`src/rtl/addsub_sat_pipe.sv`:
```
// ---------------------------------------------------------------------------
// addsub_sat_pipe
//
// Pipelined signed add/subtract. The WIDTH-bit carry chain is cut into
// SEG-bit segments, and each pipeline stage resolves one segment, so the
// pipeline depth is NSTG = WIDTH/SEG. An op carries its tag, N/Z/V flags and
// a valid bit through the pipe. Issue rate is one op per cycle.
//
// Optional feature (compile-time macro ADDSUB_SAT_EN):
//   defined   - on signed overflow, out_result clamps to the most positive
//               or most negative value
//   undefined - out_result is the raw wrapped sum
//   out_v always reports the raw overflow, whichever build is used.
//
// Ports:
//   clk, rst          clock; synchronous active-high reset
//   in_valid/in_ready input handshake
//   in_a, in_b        signed operands (WIDTH)
//   in_sub            0: a+b, 1: a-b
//   in_tag            tag returned unchanged with the result (TAG_W)
//   out_valid/out_ready output handshake
//   out_result        result (WIDTH)
//   out_tag           tag of the result
//   out_n, out_z      sign and zero of out_result (after any clamping)
//   out_v             signed overflow of the raw operation
//
// Handshake: a transfer happens on any rising edge where valid and ready are
// both high. While valid is high and ready is low, the producer keeps its
// payload stable. The pipe advances whenever the output register is empty or
// is being drained, so in_ready = !out_valid | out_ready. When the pipe does
// not advance, every stage holds (bubbles are kept as bubbles).
//
// Latency: an op accepted on edge E shows up on out_valid after edge E+NSTG.
// WIDTH must be a multiple of SEG.
// ---------------------------------------------------------------------------
module addsub_sat_pipe #(
    parameter int WIDTH = 16,
    parameter int SEG   = 4,
    parameter int TAG_W = 4
) (
    input  logic             clk,
    input  logic             rst,
    input  logic             in_valid,
    output logic             in_ready,
    input  logic [WIDTH-1:0] in_a,
    input  logic [WIDTH-1:0] in_b,
    input  logic             in_sub,
    input  logic [TAG_W-1:0] in_tag,
    output logic             out_valid,
    input  logic             out_ready,
    output logic [WIDTH-1:0] out_result,
    output logic [TAG_W-1:0] out_tag,
    output logic             out_n,
    output logic             out_z,
    output logic             out_v
);
    localparam int NSTG = WIDTH / SEG;

    logic advance;

    // Stage register k holds an op whose segments 0..k-1 are already summed.
    // st_b holds the effective B (already inverted for subtraction).
    // st_c is the carry into segment k.
    logic             st_v   [NSTG];
    logic [WIDTH-1:0] st_a   [NSTG];
    logic [WIDTH-1:0] st_b   [NSTG];
    logic [WIDTH-1:0] st_sum [NSTG];
    logic             st_c   [NSTG];
    logic [TAG_W-1:0] st_tag [NSTG];

    // Combinational result of stage k, which is segment k added in
    logic [SEG:0]     nx_seg [NSTG];
    logic [WIDTH-1:0] nx_sum [NSTG];
    logic             nx_c   [NSTG];

    logic [WIDTH-1:0] raw_sum;
    logic [WIDTH-1:0] fin_res;
    logic             fin_v;

    assign advance  = !out_valid || out_ready;
    assign in_ready = advance;

    always_comb begin
        for (int k = 0; k < NSTG; k++) begin
            nx_seg[k] = {1'b0, st_a[k][k*SEG +: SEG]}
                      + {1'b0, st_b[k][k*SEG +: SEG]}
                      + {{SEG{1'b0}}, st_c[k]};
            nx_sum[k] = st_sum[k];
            nx_sum[k][k*SEG +: SEG] = nx_seg[k][SEG-1:0];
            nx_c[k] = nx_seg[k][SEG];
        end
    end

    assign raw_sum = nx_sum[NSTG-1];

    // Overflow means both operand signs agree but the sum sign differs
    assign fin_v = (st_a[NSTG-1][WIDTH-1] == st_b[NSTG-1][WIDTH-1])
                && (raw_sum[WIDTH-1] != st_a[NSTG-1][WIDTH-1]);

`ifdef ADDSUB_SAT_EN
    // The direction of the clamp follows the sign of A, which equals the
    // sign of effective B whenever overflow is possible
    always_comb begin
        fin_res = raw_sum;
        if (fin_v) begin
            fin_res = st_a[NSTG-1][WIDTH-1] ? {1'b1, {(WIDTH-1){1'b0}}}
                                            : {1'b0, {(WIDTH-1){1'b1}}};
        end
    end
`else
    assign fin_res = raw_sum;
`endif

    always_ff @(posedge clk) begin
        if (rst) begin
            for (int k = 0; k < NSTG; k++) begin
                st_v[k] <= 1'b0;
            end
            out_valid  <= 1'b0;
            out_result <= '0;
            out_tag    <= '0;
            out_n      <= 1'b0;
            out_z      <= 1'b0;
            out_v      <= 1'b0;
        end else if (advance) begin
            st_v[0]   <= in_valid;
            st_a[0]   <= in_a;
            st_b[0]   <= in_sub ? ~in_b : in_b;
            st_sum[0] <= '0;
            st_c[0]   <= in_sub;
            st_tag[0] <= in_tag;
            for (int k = 1; k < NSTG; k++) begin
                st_v[k]   <= st_v[k-1];
                st_a[k]   <= st_a[k-1];
                st_b[k]   <= st_b[k-1];
                st_sum[k] <= nx_sum[k-1];
                st_c[k]   <= nx_c[k-1];
                st_tag[k] <= st_tag[k-1];
            end
            out_valid <= st_v[NSTG-1];
            // A bubble leaves the last delivered result and flags as they were
            if (st_v[NSTG-1]) begin
                out_result <= fin_res;
                out_tag    <= st_tag[NSTG-1];
                out_n      <= fin_res[WIDTH-1];
                out_z      <= (fin_res == '0);
                out_v      <= fin_v;
            end
        end
    end

endmodule
```
`config.mk`:
```
export PLATFORM = asap7
export DESIGN_NAME = addsub_sat_pipe
export DESIGN_NICKNAME = d
export VERILOG_FILES = /design/src/rtl/addsub_sat_pipe.sv
export SDC_FILE = /design/constraint.sdc
export NUM_CORES = 1
export LEC_CHECK = 0
export BUFFER_PORTS_ARGS = -buffer_cell BUFx2_ASAP7_75t_R
export CAP_MARGIN = 5
export CORE_ASPECT_RATIO = 1.25
export CORE_MARGIN = 1
export CORE_UTILIZATION = 35
export CORNER = TC
export CTS_BUF_LIST = BUFx16f_ASAP7_75t_R
export DETAILED_ROUTE_END_ITERATION = 10
export PLACE_DENSITY_LB_ADDON = 0.05
export SYNTH_ARGS = -nofsm -noshare
export SYNTH_HDL_FRONTEND = slang
export SYNTH_SLANG_ARGS = --single-unit
```
`constraint.sdc`:
```
# times in ps, capacitances in fF
create_clock -name clk -period 550 [get_ports clk]
set_input_delay 82.5 -clock clk [delete_from_list [all_inputs] [get_ports clk]]
set_output_delay 82.5 -clock clk [all_outputs]
set_load 0.5 [all_outputs]
```
==> reports/qor.csv <==
stage,metric,value,unit
finish,final_util,40.4,%
synth,postSynthNetCount,658,
synth,syn_inst,606,
job,drv_cap,0,
clock_tree,cts_setup_buffers,0,
sta,maxSlewHeadroom,34.8,%
global_routing,grtUsageTotal,5.41,%
finish,seqCellArea,44.0,um2
sta,period_minus_slack,433,ps
global_routing,busiest_layer,M2,
sta,final_hold_viol_count,0,
sta,finClkSkew,9.30,ps
setup_path,r2r_setup_slack,189,ps
setup_path,crit_required,468,ps
clock_tree,cts.repair.resized,0,
placement,gp_congestion,0.506,
clock_tree,cts_num_sinks,151,
synth,synth_compound_area_share,18.6,%
synth,synth_top_area_cell,DFFHQNx1,
synth,synth_comb_area_leader,compound AO/OA/AOI/OAI gates,
setup_path,worst_path_largest_cell_delay,73,ps
floorplanning,die_w,16.2,um
synth,synth_seq_cells,151,
finish,fillers,1255,
setup_path,arrival,350,ps
power_and_ir_drop,comb_power_share,15.5,%
power_and_ir_drop,p_sw_share,25.7,%
route,wirelength,1320,um
route,detail_route.wl_per_cell,1.68,um
power_and_ir_drop,switchingPower,248,uW
hold_path,min_path_type,input pin to flip-flop,
route,dr.pass1.iters,4,
route,m2_length,643,um
route,antenna_left,0,
sta,fin_ws,117,ps
sta,slew_violations,0,
clock_tree,insertion_delay,62,ps
floorplanning,io_pins,66,
placement,dpl.hpwl,883,um
placement,place_inst,761,
clock_tree,clockRootBuffer,BUFx16f,
clock_tree,clock_path_buffers,2,
power_and_ir_drop,design_power_total,965,uW
finish,final_nets,702,
synth,avgSynthCellArea,0.146,um2
synth,synthTopCellsByArea,"DFFHQNx1 50%, AOI21x1 9.0%, AND3x1 6.9%",
setup_path,endpoint_kind,output pin,
global_routing,grt_pass1_wl,2240,um
clock_tree,cts_tree,done,
clock_tree,ctsHoldBuffers,0,
route,vias,4713,
global_routing,m4_usage,2.23,%
route,wl_m4,76,um
finish,syn2layout_area_growth,13.3,%
global_routing,m3_usage,9.58,%
finish,mostFrequentLayoutCells,"151 x DFFHQNx1, 70 x AND3x1, 68 x AOI21x1",
finish,diodes,0,
sta,setup_violations,0,
global_routing,grt_max_degree,90,
sta,min_period_over_period,78.7,%
finish,final_cells,790,
route,vias_per_cell,5.97,
placement,numPortBuffers,65,
global_routing,grt_util_m2,13.0,%
status,outcome,finished clean,
finish,layout_commonest_cell,DFFHQNx1,
setup_path,slowest_stage,BUFx3,
global_routing,first_global_vias,4718,
setup_path,cp_max_fo,39,
route,dr_wl_m3,565,um
synth,synth_top_area_share,49.8,%
placement,dpl_worst_slack,149,ps
power_and_ir_drop,pwr-share-clk,37.9,%
finish,drive_above_1_share,29.5,%
sta,tns,0,ps
sta,rsz0062_at_grt,false,
setup_path,crit_chain,"NOR2x2, INVx2, BUFx3, BUFx2",
sta,worst_pin_slew,209,ps
floorplanning,initial_utilization,35.6,%
power_and_ir_drop,p_leak,0.0833,uW
clock_tree,htree_levels,4,
route,drtIter0Drc,129,
setup_path,crit_buf_inv,3,
power_and_ir_drop,seq_power_share,46.6,%
synth,ys_seq_area_share,49.8,%
floorplanning,die_area,321,um2
synth,synth_fa_ha_area_share,3.72,%
power_and_ir_drop,ir_drop,2970,uV
floorplanning,design.core.area,248,um2
global_routing,grt_overflow,0,
setup_path,path_delay_family,buffers and inverters,
power_and_ir_drop,p_int,717,uW
clock_tree,cts.clk_slew.worst_paths,12,ps
floorplanning,die_h,19.8,um
sta,timing.fmax,2.31,GHz
synth,synthXorXnorAreaFrac,4.71,%
setup_path,critPathKind,flip-flop to output pin,
power_and_ir_drop,cellPowerDensity,9630,nW/um2
synth,synth-simple-area-share,16.6,%
synth,netlist_area,88.5,um2
route,drc,0,
synth,synth_cell_type_count,26,
clock_tree,cts_buffers,17,
floorplanning,rows,65,
setup_path,start_kind,flip-flop,
finish,multi_input_area,38.5,um2
synth,yosys_warnings,1,
path summary, 6_finish.rpt:
| kind | start | end | cells after the start |
|---|---|---|---|
| worst max-delay path | out_valid$_SDFFE_PP0P_ | in_ready | 4 |
| worst min-delay path | in_a[14] | st_a[0][14]$_DFFE_PP_ | 2 |
| worst max register to register | out_valid$_SDFFE_PP0P_ | st_a[0][11]$_DFFE_PP_ | 5 |
| worst min register to register | st_tag[1][3]$_DFFE_PP_ | st_tag[1][3]$_DFFE_PP_ | 1 |
through the flow:
step                      hold WS, ps  instance area, um2
final                            41.2                 100
after global routing             40.5                 100
after CTS                        36.2                 100
after detailed placement         52.3                93.8
after global placement           51.8                93.8
after floorplan                  50.7                88.5
worst register-to-register path, stage by stage, from the launching register on:
cell and delay (ps):
DFFHQNx1 61, NOR2x2 34, INVx2 72, AND2x4 108
NOR2x1 52, AO21x1 28
registers in the layout, summed over array words and instances (netlist names):
register	flops
out_n	1
out_result	15
out_tag	4
out_v	1
out_valid	1
out_z	1
st_a	40
st_b	40
st_c	4
st_sum	24
st_tag	16
st_v	4
power by group through the flow:
stage | registers (uW) | logic, uW | clock network, uW
3_5_place_dp | 459 | 151 | 0
5_1_grt | 454 | 159 | 383
4_1_cts | 451 | 151 | 372
2_1_floorplan | 453 | 136 | 0
3_3_place_gp | 458 | 150 | 0
6_report | 450 | 149 | 366
area by class of cell:
cell class / count / area share (%)
Multi-Input combinational cell: 360 / 38.4
Clock buffer: 18 / 5.76
Sequential cell: 151 / 43.9
Timing Repair Buffer: 69 / 5.13
Tap cell: 130 / 3.78
Clock inverter: 11 / 0.713
Inverter: 51 / 2.25
per-layer routing:
layer  vias to the layer above  share of wire, %
M1                        2066                 -
M2                        2488                49
M3                         127                43
M4                          32               5.7
M5                           0               2.9
M6                           0                 0
M7                           -                 0
synth_stat cells, drive strengths merged:
cell type and instances:
NAND3 1, AND5 1, AND2 4, BUF 44
XOR2 16, OA211 23, AND3 70, OR3 4
AND4 3, OA21 32, AO21 29, XNOR2 10
AOI21 68, MAJ 8, OR2 2, DFFHQN 151
NOR2 27, INV 51, NOR3 1, FA 11
NAND2 50
cells by family (layout without fill, tap and decap cells):
family	Yosys count	after routing
flip-flops	151	151
adder cells (fa/ha/maj)	19	19
buffers and inverters	95	149
AO/OA/AOI/OAI	152	152
XOR/XNOR	26	26
AND/OR/NAND/NOR	163	163
Power figures use the tool's default switching activity.
